### config.mk
export PLATFORM = asap7
export DESIGN_NAME = mem_arb2
export DESIGN_NICKNAME = d
export VERILOG_FILES = /design/src/rtl/mem_arb2.sv
export SDC_FILE = /design/constraint.sdc
export NUM_CORES = 1
export LEC_CHECK = 0
export BUFFER_PORTS_ARGS = -buffer_cell BUFx2_ASAP7_75t_R
export CAP_MARGIN = 5
export CORE_ASPECT_RATIO = 1.5
export CORE_UTILIZATION = 44
export CORNER = TC
export DETAILED_ROUTE_END_ITERATION = 10
export PLACE_DENSITY_LB_ADDON = 0.08
export SETUP_SLACK_MARGIN = 5.0
export SLEW_MARGIN = 30
export SYNTH_ARGS = -nofsm -noshare
export SYNTH_HDL_FRONTEND = slang
export SYNTH_SLANG_ARGS = --single-unit
export TNS_END_PERCENT = 30
### constraint.sdc
# times in ps, capacitances in fF
create_clock -name i_clk -period 220 [get_ports i_clk]
set_clock_uncertainty 15 [all_clocks]
set_input_delay 22 -clock i_clk [delete_from_list [all_inputs] [get_ports i_clk]]
set_output_delay 22 -clock i_clk [all_outputs]
set_load 0.5 [all_outputs]
### src/rtl/mem_arb2.sv
// Two-port round-robin arbiter in front of a single-ported, combinationally read memory.
// Optional address range check enabled by defining MEM_ARB_ADDR_CHECK_EN.
module mem_arb2 #(
    parameter int unsigned MEM_WORDS = 1024
) (
    input  logic        i_clk,
    input  logic        i_rst_n,
    input  logic        i_req0,
    input  logic        i_req1,
    input  logic        i_wr0,
    input  logic        i_wr1,
    input  logic [15:0] i_addr0,
    input  logic [15:0] i_addr1,
    input  logic [15:0] i_wdata0,
    input  logic [15:0] i_wdata1,
    output logic        o_ack0,
    output logic        o_ack1,
    output logic [15:0] o_rdata0,
    output logic [15:0] o_rdata1,
    output logic        o_err0,
    output logic        o_err1,
    output logic        o_mem_wr,
    output logic        o_mem_rd,
    output logic [15:0] o_mem_address,
    output logic [15:0] o_mem_data,
    input  logic [15:0] i_mem_data,
    output logic        o_busy
);

    localparam int unsigned AW = 16;
    localparam int unsigned DW = 16;

`ifdef MEM_ARB_ADDR_CHECK_EN
    localparam bit ADDR_CHECK = 1'b1;
`else
    localparam bit ADDR_CHECK = 1'b0;
`endif

    typedef enum logic {
        IDLE   = 1'b0,
        ACCESS = 1'b1
    } state_t;

    state_t          state, state_d;
    logic            prio, prio_d;          // port that wins the next tie
    logic            cmd_port, cmd_port_d;
    logic            cmd_wr, cmd_wr_d;
    logic            cmd_err, cmd_err_d;
    logic [AW-1:0]   cmd_addr, cmd_addr_d;
    logic [DW-1:0]   cmd_wdata, cmd_wdata_d;
    logic            ack0_d, ack1_d, err0_d, err1_d;
    logic            mem_wr_d, mem_rd_d;
    logic [DW-1:0]   rdata0_d, rdata1_d;
    logic            grant_port;
    logic            sel_wr;
    logic [AW-1:0]   sel_addr;
    logic [DW-1:0]   sel_wdata;
    logic            sel_err;
    logic [DW-1:0]   rd_value;

    // Next state, command capture and registered output values
    always_comb begin
        state_d     = state;
        prio_d      = prio;
        cmd_port_d  = cmd_port;
        cmd_wr_d    = cmd_wr;
        cmd_err_d   = cmd_err;
        cmd_addr_d  = cmd_addr;
        cmd_wdata_d = cmd_wdata;
        ack0_d      = 1'b0;
        ack1_d      = 1'b0;
        err0_d      = 1'b0;
        err1_d      = 1'b0;
        mem_wr_d    = 1'b0;
        mem_rd_d    = 1'b0;
        rdata0_d    = o_rdata0;
        rdata1_d    = o_rdata1;

        grant_port = (i_req0 && i_req1) ? prio : i_req1;
        sel_wr     = grant_port ? i_wr1    : i_wr0;
        sel_addr   = grant_port ? i_addr1  : i_addr0;
        sel_wdata  = grant_port ? i_wdata1 : i_wdata0;
        sel_err    = ADDR_CHECK && (32'(sel_addr) >= MEM_WORDS);
        rd_value   = cmd_err ? DW'(0) : i_mem_data;

        case (state)
            IDLE: begin
                if (i_req0 || i_req1) begin
                    state_d     = ACCESS;
                    prio_d      = ~grant_port;
                    cmd_port_d  = grant_port;
                    cmd_wr_d    = sel_wr;
                    cmd_err_d   = sel_err;
                    cmd_addr_d  = sel_addr;
                    cmd_wdata_d = sel_wdata;
                    mem_wr_d    = sel_wr && !sel_err;
                    mem_rd_d    = !sel_wr;
                end
            end
            ACCESS: begin
                state_d = IDLE;
                if (cmd_port) begin
                    ack1_d = 1'b1;
                    err1_d = cmd_err;
                    if (!cmd_wr) begin
                        rdata1_d = rd_value;
                    end
                end else begin
                    ack0_d = 1'b1;
                    err0_d = cmd_err;
                    if (!cmd_wr) begin
                        rdata0_d = rd_value;
                    end
                end
            end
            default: state_d = IDLE;
        endcase
    end

    // State, command and output registers
    always_ff @(posedge i_clk or negedge i_rst_n) begin
        if (!i_rst_n) begin
            state     <= IDLE;
            prio      <= 1'b0;
            cmd_port  <= 1'b0;
            cmd_wr    <= 1'b0;
            cmd_err   <= 1'b0;
            cmd_addr  <= '0;
            cmd_wdata <= '0;
            o_ack0    <= 1'b0;
            o_ack1    <= 1'b0;
            o_err0    <= 1'b0;
            o_err1    <= 1'b0;
            o_mem_wr  <= 1'b0;
            o_mem_rd  <= 1'b0;
            o_rdata0  <= '0;
            o_rdata1  <= '0;
        end else begin
            state     <= state_d;
            prio      <= prio_d;
            cmd_port  <= cmd_port_d;
            cmd_wr    <= cmd_wr_d;
            cmd_err   <= cmd_err_d;
            cmd_addr  <= cmd_addr_d;
            cmd_wdata <= cmd_wdata_d;
            o_ack0    <= ack0_d;
            o_ack1    <= ack1_d;
            o_err0    <= err0_d;
            o_err1    <= err1_d;
            o_mem_wr  <= mem_wr_d;
            o_mem_rd  <= mem_rd_d;
            o_rdata0  <= rdata0_d;
            o_rdata1  <= rdata1_d;
        end
    end

    assign o_mem_address = cmd_addr;
    assign o_mem_data    = cmd_wdata;
    assign o_busy        = (state == ACCESS);

endmodule

=== Word-level counts from Yosys, hierarchy flattened ===
Index checks and enable logic that the tools add are counted.

* Memory bits (read-only): 0
* Output and inout bits: 71
* RAM bits: 0
* Bits in latches: 0
* Register bits: 72
* Input bits: 86
* Memories kept: 0

* Bitwise logic cells: 4
* Eq/ne operators: 0
* Shifts and indexed selects: 0
* Multipliers: 0
* Divide/modulo/power cells: 0
* Mux-type cells: 14
* Reduce and logical (&&, ||, !) cells: 6
* $add $sub $neg: 0
* Order comparisons: 0

{| class="wikitable"
|+ Operator list
! cell !! number
|-
| $mux 16 || 2
|-
| $mux 1 || 11
|-
| $reduce_and 3->1 || 2
|-
| $not 1->1 || 4
|-
| $pmux 1 s2 || 1
|-
| $reduce_and 2->1 || 1
|-
| $logic_and 1x1->1 || 1
|-
| $logic_not 1->1 || 1
|-
| $logic_or 1x1->1 || 1
|}

=== Logic depth before layout (Yosys ltp) ===
Gate-level depths: netlist of the first run.

* Depth after elaboration: 6
* Gate-level depth with buffers: 5

=== Worst setup path after synthesis of the first run ===
OpenSTA, ideal clock, no wires.

* Kind: register to register
* Start point: reg prio
* End point: reg cmd_addr[10], in the netlist o_mem_address[10]
* Period minus slack after synthesis: 226.7 ps
* Data required time: 185.5 ps
* Library setup time: 19.5 ps
* Slack: -6.7 ps
* Cell stages (with the launch flop): 5
* Arrival time: 192.2 ps
* Cells stage by stage: DFFASRHQNx1 NAND2x1 AND3x1 BUFx3 AO222x2

* Cells in the longest elaborated chain, start to end: 2

{| class="wikitable"
|+ Ends and longest elaborated chain
! what !! RTL line !! RTL
|-
| from (decl) || 45 || <nowiki>logic prio, prio_d;</nowiki>
|-
| from (signal assigned) || 140 || <nowiki>prio <= prio_d;</nowiki>
|-
| $mux 1 || 79 || <nowiki>grant_port = (i_req0 && i_req1) ? prio : i_req1;</nowiki>
|-
| $mux 16 || 81 || <nowiki>sel_addr = grant_port ? i_addr1 : i_addr0;</nowiki>
|-
| to (signal assigned) || 144 || <nowiki>cmd_addr <= cmd_addr_d;</nowiki>
|-
| to (decl) || 49 || <nowiki>logic [AW-1:0] cmd_addr, cmd_addr_d;</nowiki>
|}

Every way passes these cells.
A chain may end at the register's enable or synchronous reset.

=== Final worst setup path of the first run ===
* Start point: reg state, in the netlist o_busy
* End point: reg cmd_addr[13], in the netlist o_mem_address[13]

* Cells in the longest elaborated chain, start to end: 2

{| class="wikitable"
|+ Ends and longest elaborated chain
! what !! RTL line !! RTL
|-
| from (decl) || 44 || <nowiki>state_t state, state_d;</nowiki>
|-
| from (signal assigned) || 139 || <nowiki>state <= state_d;</nowiki>
|-
| $not 1->1 (no source line) || -- ||
|-
| $reduce_and 2->1 (no source line) || -- ||
|}

Every way passes these cells.

==> metrics.md, run 1 <==
| Metric | Value |
|---|---|
| Crit path largest cell delay | 68 ps |
| Top delay family on crit path | compound AO/OA/AOI/OAI gates |
| Post-DP Area | 62.7 µm² |
| Die W | 10.4 µm |
| CTS tree | built |
| Number of diodes | 0 |
| WL/cell | between 1.5 and 2 µm |
| Mapped Avg Cell Area | roughly 0.16 µm² |
| Pre-Repair DR Iteration Count | 4 |
| H-tree depth | 3 |
| Synth Register Bits | 72 |
| DR vias | just under 5000 |
| HPWL Detailed | ~800 µm |
| Wirelength, routed | between 1000 and 1500 µm |
| Area grow syn2layout | 74.3% |
| Reg-to-reg slack, setup | -11 ps |
| LEAKAGE | about 56 nW |
| Total power | ~0.0014 W |
| DRC viols | 0 |
| Clk root buf | BUFx4 |
| Max Fclk | around 4.3 GHz |
| Setup Total Neg Slack | -324 ps |
| First-pass GRT wire length | between 1500 and 2000 µm |
| Register area share after synthesis | 0.592 |
| RSZ-0062 raised after global routing | true |
| Reg power frac | 0.405 |
| CP Cell Sequence | BUFx3 -> OA211x2 -> BUFx6f -> AO222x2 |
| Sw Share | 0.308 |
| Max FO, Critical Path | 19 |
| Failing checks | setup timing |
| Worst hold path class | in -> reg |
| Core Box Area | 103 µm² |
| Slowest CP cell | DFFASRHQNx1 |
| Int Pwr | 0.000995 W |
| Place WS | -2.17 ps |
| Commonest non-fill, non-tap cell in the layout | BUFx2 |
| Setup CP Type | reg -> reg |
| Vias in the first global route | between 4000 and 5000 |
| Die height | 14.5 µm |
| Clock buffer depth | 2 |
| I/O Buffers | approximately 150 |
| Total grt overflow | 0 |
| Max VDD drop | roughly 5300 µV |
| Switching power | roughly 0.00044 W |
| Distinct cells, synth | 21 |
| Filler Cells Inserted | between 400 and 500 |
| Slew margin rel. | 0.538 |
| Hold_sp | i_mem_data[7] |
| Worst endpoint data arrival time | ~270 ps |
| Req. time, crit path | 262 ps |
| Critical path depth in cells | 4 |
| Mapped cell area | approximately 46 µm² |
| Clock Latency Late Sink | a little over 60 ps |
| Clock share of power | 0.188 |
| Outcome | finished with violations |
| Final hold vios | 0 |
| Initial DRC count | approximately 150 |
| Pin count of the biggest net entering global routing | 73 |
| Tmin final | between 200 and 250 ps |
| Final worst slack | -10.9 ps |
| Routability congestion estimate | about 0.55 |
| End point of the critical path | o_mem_address[13]$_DFFE_PN0P_ |
| Num CTS Buffers | 9 |
| Combinational power share | 0.407 |
| Fin nets | 809 |
| YS warnings | 1 |
| CTS Sinks | just over 70 |
| Clk pin slew, worst setup/hold paths | between 20 and 25 ps |
| PD cells | 17900 mW/mm² |
| Util after Layout | 0.778 |
| Most frequent cells in the layout | BUFx2 (358), INVx1 (75), DFFASRHQNx1 (72), TIEHIx1 (72), AO21x1 (33) |
| Crit. End Element | register |
| Reg2reg end | o_mem_address[13]$_DFFE_PN0P_ |
| Row cnt | 46 |
| Syn Inst Count | 286 |
| Slew Limit Fails | 0 |
| Bufs and invs on worst path | 2 |
| Max-Cap Viols | 0 |
| Design Area, Final | 80.3 µm² |
| Fraction of layout cells with a size suffix above 1 | 0.596 |
| Die Footprint | 150 µm² |
| Io pins | about 160 |
| Post-DR vias/cell | 5.89 |
| Initial Util | 0.446 |
| Antenna violation net count after detailed routing | 0 |
| Pin slew with the least headroom to its limit | ~150 ps |
| Period utilisation layout | 1.05 |
| R2R cell count | 4 |
| FF-to-FF Start | o_busy$_DFF_PN0_ |
| CP Launch Point | o_busy$_DFF_PN0_ |
| GRT Overall Usage | 0.101 |
| Startpoint types | register |
| Final setup violating endpoints | 48 |
-- per-stage QoR --
| stage | std cells | hold WS (ps) |
|---|---|---|
| floorplan | 358 | -14.2 |
| global placement | 593 | 36.5 |
| detailed placement | 593 | 36.2 |
| CTS | 735 | -31.7 |
| global route | 820 | 0.290 |
| finish | 820 | 2.61 |
-- layout make-up --
class	count	area, µm²	share of cell area
clock buffers	12	1.47	0.0183
clock inverters	4	0.306	0.00381
inverters	76	3.43	0.0427
multi-input cells	113	13.3	0.166
flip-flops and latches	72	27.3	0.340
well taps	92	2.68	0.0334
tie cells	74	3.24	0.0403
repair buffers	377	28.6	0.356
-- what timing repair did --
| item | CTS | global route |
|---|---|---|
| pin swaps | 18 | 15 |
| setup endpoints to repair | 64 | 69 |
| resized for setup | 11 | 5 |
| setup buffers | 3 | 0 |
| hold buffers | 123 | 85 |
| endpoints found under the hold margin | 139 | 42 |
-- kinds of logic after synthesis --
logic type | after synthesis | synth area share
buf+inv | 99 | 0.119
flops | 72 | 0.592
simple gates | 40 | 0.0823
other cells | 2 | 0.00190
compound gates | 73 | 0.204
-- worst min-delay path, cell delays in order --
cell and delay (ps):
BUFx2 15, BUFx2 17, BUFx2 18, OA21x2 23
-- synth_stat cells, drive strengths merged --
library cell  count  area, µm²
INV              76       3.34
DFFASRHQN        72       27.3
AO21             34       2.97
AO222            32       5.60
BUF              23       2.16
AND3             16       1.40
AND4             16       1.63
AND2              3      0.262
AOI21             3      0.350
NAND2             3      0.262
AOI22             1      0.146
NOR2              1      0.146
OA211             1      0.117
OA21              1      0.102
OAI21             1      0.117
OR3               1     0.0875
TIEHI             1     0.0437
TIELO             1     0.0437
-- flip-flops by register name (all words and copies together), names as in the netlist --
| register | count |
|---|---|
| cmd_port | 1 |
| cmd_wr | 1 |
| o_ack0 | 1 |
| o_ack1 | 1 |
| o_busy | 1 |
| o_mem_address | 16 |
| o_mem_data | 16 |
| o_mem_rd | 1 |
| o_mem_wr | 1 |
| o_rdata0 | 16 |
| o_rdata1 | 16 |
| prio | 1 |
-- power groups by stage --
| stage | combinational, W | clock, W | sequential [W] |
|---|---|---|---|
| 2_1_floorplan | 0.000299 | 0 | 0.000583 |
| 3_3_place_gp | 0.000500 | 0 | 0.000590 |
| 3_5_place_dp | 0.000505 | 0 | 0.000591 |
| 4_1_cts | 0.000552 | 0.000270 | 0.000581 |
| 5_1_grt | 0.000616 | 0.000281 | 0.000589 |
| 6_report | 0.000585 | 0.000270 | 0.000582 |
-- worst min path at each step --
stage / slack, ps / to / cells after the start
after floorplan: -14 / cmd_port$_DFFE_PN0P_ / 0
after global placement: 36 / o_rdata1[7]$_DFFE_PN0P_ / 2
after detailed placement: 36 / o_rdata1[7]$_DFFE_PN0P_ / 2
after CTS: -32 / o_mem_data[5]$_DFFE_PN0P_ / 2
after global routing: 0.3 / o_mem_data[15]$_DFFE_PN0P_ / 4
final: 3 / o_rdata1[7]$_DFFE_PN0P_ / 4
-- routing by layer --
metal	routed length, µm	track usage	vias up
M7	0	0	-
M6	0	0	0
M5	84	0.0531	0
M4	175	0.0499	106
M3	742	0.203	446
M2	414	0.193	2499
M1	-	-	1780
Power figures use the tool's default switching activity.
==> inputs of run 2 (changes only) <==
Settings changed: CORE_UTILIZATION 44 to 45.
Clock period 220 ps to 221 ps, I/O delays scaled along.
==> run 2 against run 1 <==
- die area shrank 1.9%
- non-clock buffer count shrank 9
- first-iteration DRC count shrank 18%
- clock power is essentially flat
- combinational power is essentially flat
- the flow still finishes with violations (setup timing)
- global-route usage grew 0.38 points
- via count shrank 0.60%
- hold slack lost 0.28 ps
- critical path depth is the same
- maximum frequency shrank 1.2%
- total power shrank 0.50%
- cell area shrank 1.1%
==> metrics.md, run 2 (synthesized netlist as in run 1, its figures left out) <==
| Metric | Value |
|---|---|
| Pre-Repair DR Iteration Count | 4 (unchanged) |
| Worst endpoint data arrival time | 275 ps (+3 ps) |
| Endpoint of the worst hold path | o_mem_address[9]$_DFFE_PN0P_ |
| Max VDD drop | 4660 µV (-12%) |
| Max FO, Critical Path | 21 (+2) |
| Initial DRC count | 121 (-18%) |
| Hold path depth | 4 (unchanged) |
| H-tree depth | 3 (unchanged) |
| Reg-to-reg slack, setup | -13 ps (-2 ps) |
| Hold WS | 2.33 ps (-0.282 ps) |
| Pin count of the biggest net entering global routing | 73 (unchanged) |
| FF-to-FF Start | o_busy$_DFF_PN0_ |
| GR Util M3 | 0.220 (+0.0164) |
| GR Layer Usage M4 | 0.0487 (-0.00117) |
| CTS Sinks | 72 (unchanged) |
| Failing checks | setup timing |
| WL/cell | 1.79 µm (+3.6%) |
| Setup CP Type | reg -> reg |
| Grt peak-use layer | M3 |
| Slew margin rel. | 0.535 (-0.00312) |
| Fraction of layout cells with a size suffix above 1 | 0.590 (-0.00645) |
| Slew Limit Fails | 0 (unchanged) |
| GRT Overall Usage | 0.105 (+0.00380) |
| Final hold vios | 0 (unchanged) |
| Wirelength, routed | 1450 µm (+2.3%) |
| Clock buffer depth | 2 (unchanged) |
| Hold_sp | i_addr1[9] |
| Clock Latency Late Sink | 62 ps (about the same) |
| Core Box Area | 99.7 µm² (-3.4%) |
| Num CTS Buffers | 9 (unchanged) |
| Req. time, crit path | 263 ps (about the same) |
| First-pass GRT wire length | 2020 µm (+2.6%) |
| Clk pin slew, worst setup/hold paths | 24 ps (about the same) |
| R2R cell count | 4 (unchanged) |
| Worst hold path class | in -> reg |
| Layout Cells excl Fill | 809 (-1.3%) |
| Row cnt | 45 (-2.2%) |
| Max-Cap Viols | 0 (unchanged) |
| Area grow syn2layout | 72.4% |
| Clk root buf | BUFx4 |
| Max Fclk | 4.28 GHz (-1.2%) |
| Initial Util | 0.462 (+0.0159) |
| Outcome | finished with violations |
| PD cells | 18000 mW/mm² (+0.64%) |
| Startpoint types | register |
| Period utilisation layout | 1.06 (+0.00754) |
| Antenna violation net count after detailed routing | 0 (unchanged) |
| Final setup violating endpoints | 48 (unchanged) |
| CP Launch Point | o_busy$_DFF_PN0_ |
| Total grt overflow | 0 (unchanged) |
| M2 capacity usage during global routing | 0.197 (+0.00381) |
| Number of diodes | 0 (unchanged) |
| Pin slew with the least headroom to its limit | 149 ps (+0.998 ps) |
| DR vias | 4802 (-0.60%) |
| Fin nets | 800 (-1.1%) |
| Die Footprint | 148 µm² (-1.9%) |
| Die W | 10.3 µm (-0.91%) |
| HPWL Detailed | 806 µm (+0.78%) |
| RSZ-0062 raised after global routing | true |
| Final worst slack | -12.6 ps (-1.72 ps) |
| Die height | 14.4 µm (-0.97%) |
| Most frequent cells in the layout | BUFx2 (347), INVx1 (75), DFFASRHQNx1 (72), TIEHIx1 (72), AO21x1 (34) |
| Commonest non-fill, non-tap cell in the layout | BUFx2 |
| Routability congestion estimate | 0.554 (+0.60%) |
| Reg2reg end | o_mem_address[5]$_DFFE_PN0P_ |
| DRC viols | 0 (unchanged) |
| LEAKAGE | 55.0 nW (-1.7%) |
| Tmin final | 234 ps (+2.72 ps) |
| Vias in the first global route | 4324 (+0.91%) |
| Post-DR vias/cell | 5.94 (+0.75%) |
| Crit. End Element | register |
| Io pins | 157 (unchanged) |
| CTS tree | built |
| I/O Buffers | 154 (unchanged) |
| Filler Cells Inserted | 430 (-6.7%) |
| Placed cell count | 593 (unchanged) |
## run 2: power by group
part / leakage, nW / internal, W / switching (W)
clock: 2.19 / 0.000130 / 0.000138
sequential: 12.3 / 0.000534 / 0.0000469
combinational: 40.6 / 0.000325 / 0.000257
total: 55.0 / 0.000988 / 0.000442
## run 2: how the worst max path moves through the flow
stage	to	slack [ps]	cells past startpoint
5_1_grt	o_mem_address[5]$_DFFE_PN0P_	-13	4
4_1_cts	o_rdata1[3]$_DFFE_PN0P_	-8	6
3_5_place_dp	o_rdata0[1]$_DFFE_PN0P_	-10	4
2_1_floorplan	o_mem_address[10]$_DFFE_PN0P_	5	4
6_report	o_mem_address[5]$_DFFE_PN0P_	-13	4
3_3_place_gp	o_rdata0[11]$_DFFE_PN0P_	-0.8	4
## run 2: per-layer routing
layer / vias up / wire, µm
M3: 467 / 768
M6: 0 / 0
M1: 1762 / -
M7: - / 0
M5: 0 / 84
M2: 2475 / 413
M4: 98 / 183
## run 2: timing repair
action                                  4_1_cts  5_1_grt
pin swaps                                    13       19
gates resized for setup                      15        1
endpoints found under the hold margin       140       38
cloned                                        2        0
setup buffers                                 3        0
endpoints found under the setup margin       65       66
hold buffers                                124       71
## run 2: layout make-up
cell class / count / area, µm² / share of cell area
timing repair buffer: 368 / 27.8 / 0.350
sequential: 72 / 27.3 / 0.344
tap: 90 / 2.62 / 0.0330
multi-input combinational: 113 / 13.3 / 0.168
tie: 74 / 3.24 / 0.0408
clock buffer: 12 / 1.47 / 0.0185
clock inverter: 4 / 0.306 / 0.00386
inverter: 76 / 3.40 / 0.0428
## run 2: stage by stage
stage                     area, µm²   util  total power, W  TNS (ps)  worst slack (ps)
after floorplan                49.4      -        0.000879         0              4.50
after CTS                      74.2  0.744         0.00140      -287             -8.34
after detailed placement       62.6  0.628         0.00109      -160             -9.62
after global placement         62.6  0.628         0.00108     -1.97            -0.845
final                          79.4  0.796         0.00143      -365             -12.6
after global routing           79.4  0.796         0.00148      -482             -12.9
## run 2: critical path: stages (launching register included)
cell and delay, ps:
DFFASRHQNx1 64, BUFx3 27, OA211x2 42, BUFx6f 27, AO222x2 47
==> inputs of run 3 (changes only) <==
Clock period 221 ps to 265 ps, I/O delays scaled along.
==> run 3 against run 2 <==
- the run now ends clean
- register-to-register slack better by 28 ps
- clock power is 15% lower
- first-iteration DRC count is 13% lower
- die area stayed put
- sequential share of layout area is 0.97 points higher
- non-clock buffer count is 22 lower
- hold slack worse by 1.7 ps
- critical path type unchanged
- largest cell class is now flip-flops and latches
- largest power group is now registers
- highest routed layer unchanged
==> metrics.md, run 3 (synthesized netlist as in run 1, its figures left out) <==
| Metric | Value |
|---|---|
| Row cnt | 45 (unchanged) |
| Wirelength, routed | 1320 µm (-9.0%) |
| Crit path top cell by count | BUFx6f |
| Max FO, Critical Path | 21 (unchanged) |
| Max-Cap Viols | 0 (unchanged) |
| Post-DP Area | 61.7 µm² (-1.4%) |
| DR vias | 4595 (-4.3%) |
| Area grow syn2layout | 67.7% |
| FF-to-FF Start | o_busy$_DFF_PN0_ |
| Post-DR vias/cell | 5.83 (-1.8%) |
| First-pass GRT wire length | 1920 µm (-4.9%) |
| Num CTS Buffers | 9 (unchanged) |
| Total grt overflow | 0 (unchanged) |
| Commonest non-fill, non-tap cell in the layout | BUFx2 |
| CTS Sinks | 72 (unchanged) |
| Initial DRC count | 105 (-13%) |
| Final setup violating endpoints | 0 (-100%) |
| Max VDD drop | 4460 µV (-4.2%) |
| Setup CP Type | reg -> reg |
| Slew margin rel. | 0.536 (+0.000835) |
| Startpoint types | register |
| RSZ-0062 raised after global routing | false |
| Clock buffer depth | 2 (unchanged) |
| Crit. End Element | register |
| Clock Latency Late Sink | 62 ps (about the same) |
| Top delay family on crit path | compound AO/OA/AOI/OAI gates |
| Number of diodes | 0 (unchanged) |
| Wl on M2 | 398 µm (-3.6%) |
| Io pins | 157 (unchanged) |
| Fin nets | 779 (-2.6%) |
| Fraction of layout cells with a size suffix above 1 | 0.576 (-0.0138) |
| LEAKAGE | 52.0 nW (-5.6%) |
| GRT Overall Usage | 0.100 (-0.00481) |
| Final hold vios | 0 (unchanged) |
| Hold WS | 0.642 ps (-1.68 ps) |
| Area of the multi-input gates | 13.3 µm² (unchanged) |
| Vias in the first global route | 4170 (-3.6%) |
| Routability congestion estimate | 0.568 (+2.5%) |
| Core Box Area | 99.7 µm² (unchanged) |
| Antenna violation net count after detailed routing | 0 (unchanged) |
| Initial Util | 0.462 (unchanged) |
| Slew Limit Fails | 0 (unchanged) |
| CP Cell Sequence | BUFx6f -> OAI21x1 -> BUFx6f -> AO222x2 -> BUFx2 |
| PD cells | 15200 mW/mm² (-15%) |
| M4 WL | 160 µm (-13%) |
| CTS tree | built |
| Clk root buf | BUFx4 |
| H-tree depth | 3 (unchanged) |
| CP Launch Point | o_busy$_DFF_PN0_ |
| Worst endpoint data arrival time | 295 ps (+20 ps) |
| Pre-Repair DR Iteration Count | 4 (unchanged) |
| Layout Cells excl Fill | 788 (-2.6%) |
| Most frequent cells in the layout | BUFx2 (338), INVx1 (75), DFFASRHQNx1 (72), TIEHIx1 (72), AO21x1 (34) |
| WL/cell | 1.67 µm (-6.6%) |
| I/O Buffers | 154 (unchanged) |
| Placed cell count | 586 (-1.2%) |
| Req. time, crit path | 311 ps (+48 ps) |
| Crit path largest cell delay | 61 ps (-2 ps) |
| Die W | 10.3 µm (unchanged) |
| Die height | 14.4 µm (unchanged) |
| Max Fclk | 4.01 GHz (-6.3%) |
| Tmin final | 249 ps (+15.7 ps) |
| Filler Cells Inserted | 482 (+12%) |
| Clk pin slew, worst setup/hold paths | 22 ps (-2 ps) |
| HPWL Detailed | 800 µm (-0.73%) |
| Slowest CP cell | DFFASRHQNx1 |
| Period utilisation layout | 0.941 (-0.116) |
| Worst hold path class | in -> async |
| Bufs and invs on worst path | 3 (+1) |
| Register Area | 27.3 µm² (unchanged) |
| Total power | 0.00118 W (-18%) |
| Outcome | completed |
| Die Footprint | 148 µm² (unchanged) |
| Pin count of the biggest net entering global routing | 73 (unchanged) |
| Pin slew with the least headroom to its limit | 149 ps (-0.267 ps) |
| Design Area, Final | 77.2 µm² (-2.7%) |
| DR WL M3 | 674 µm (-12%) |
| DRC viols | 0 (unchanged) |
-- run 3: timing repair --
| item | in CTS | in global routing |
|---|---|---|
| setup endpoints to repair | 33 | 5 |
| cloned | 1 | 0 |
| setup buffers | 2 | 2 |
| gates resized for setup | 1 | 0 |
| hold endpoints to repair | 139 | 39 |
| hold buffers | 123 | 58 |
| pin swaps | 1 | 1 |
-- run 3: area by class of cell --
type,count,area share
clock buffer,15,0.0223
clock inverter,1,0.00113
inverter,76,0.0434
multi-input combinational,114,0.172
sequential,72,0.353
tap,90,0.0340
tie,74,0.0419
timing repair buffer,346,0.332
-- run 3: worst reg2reg max path: stages, from the launching register on --
cell	delay [ps]
DFFASRHQNx1	61
BUFx6f	24
OAI21x1	38
BUFx6f	40
AO222x2	51
BUFx2	20
-- run 3: final timing paths --
check                                                     to  slack [ps]  cells past startpoint
worst min-delay path                 o_rdata1[5]$_DFFE_PN0P_         0.6                      4
worst min register to register       o_rdata0[2]$_DFFE_PN0P_          43                      1
min in group i_clk                   o_rdata0[4]$_DFFE_PN0P_           2                      4
worst max register to register  o_mem_address[1]$_DFFE_PN0P_          16                      5
worst max-delay path            o_mem_address[1]$_DFFE_PN0P_          16                      5
max in group asynchronous            o_rdata0[7]$_DFFE_PN0P_         186                      4
-- run 3: metrics by stage --
stage / util / setup slack (ps) / setup TNS, ps
finish: 0.775 / 15.6 / 0
detailed placement: 0.619 / -1.16 / -9.50
floorplan: - / 38.3 / 0
CTS: 0.730 / 9.08 / 0
global route: 0.775 / 8.21 / 0
global placement: 0.619 / 2.58 / 0
-- run 3: power breakdown --
group | leakage (nW) | switching [W] | total [W] | internal, W
sequential | 12.3 | 0.0000362 | 0.000482 | 0.000445
combinational | 37.5 | 0.000207 | 0.000469 | 0.000262
clock | 2.23 | 0.000109 | 0.000227 | 0.000118
total | 52.0 | 0.000353 | 0.00118 | 0.000825
-- run 3: routing by layer --
layer,track usage,part of all wire,vias to the layer above
M4,0.0522,0.12,97
M6,0,0,0
M2,0.185,0.30,2406
M3,0.205,0.51,369
M7,0,0,-
M1,-,-,1723
M5,0.0525,0.064,0
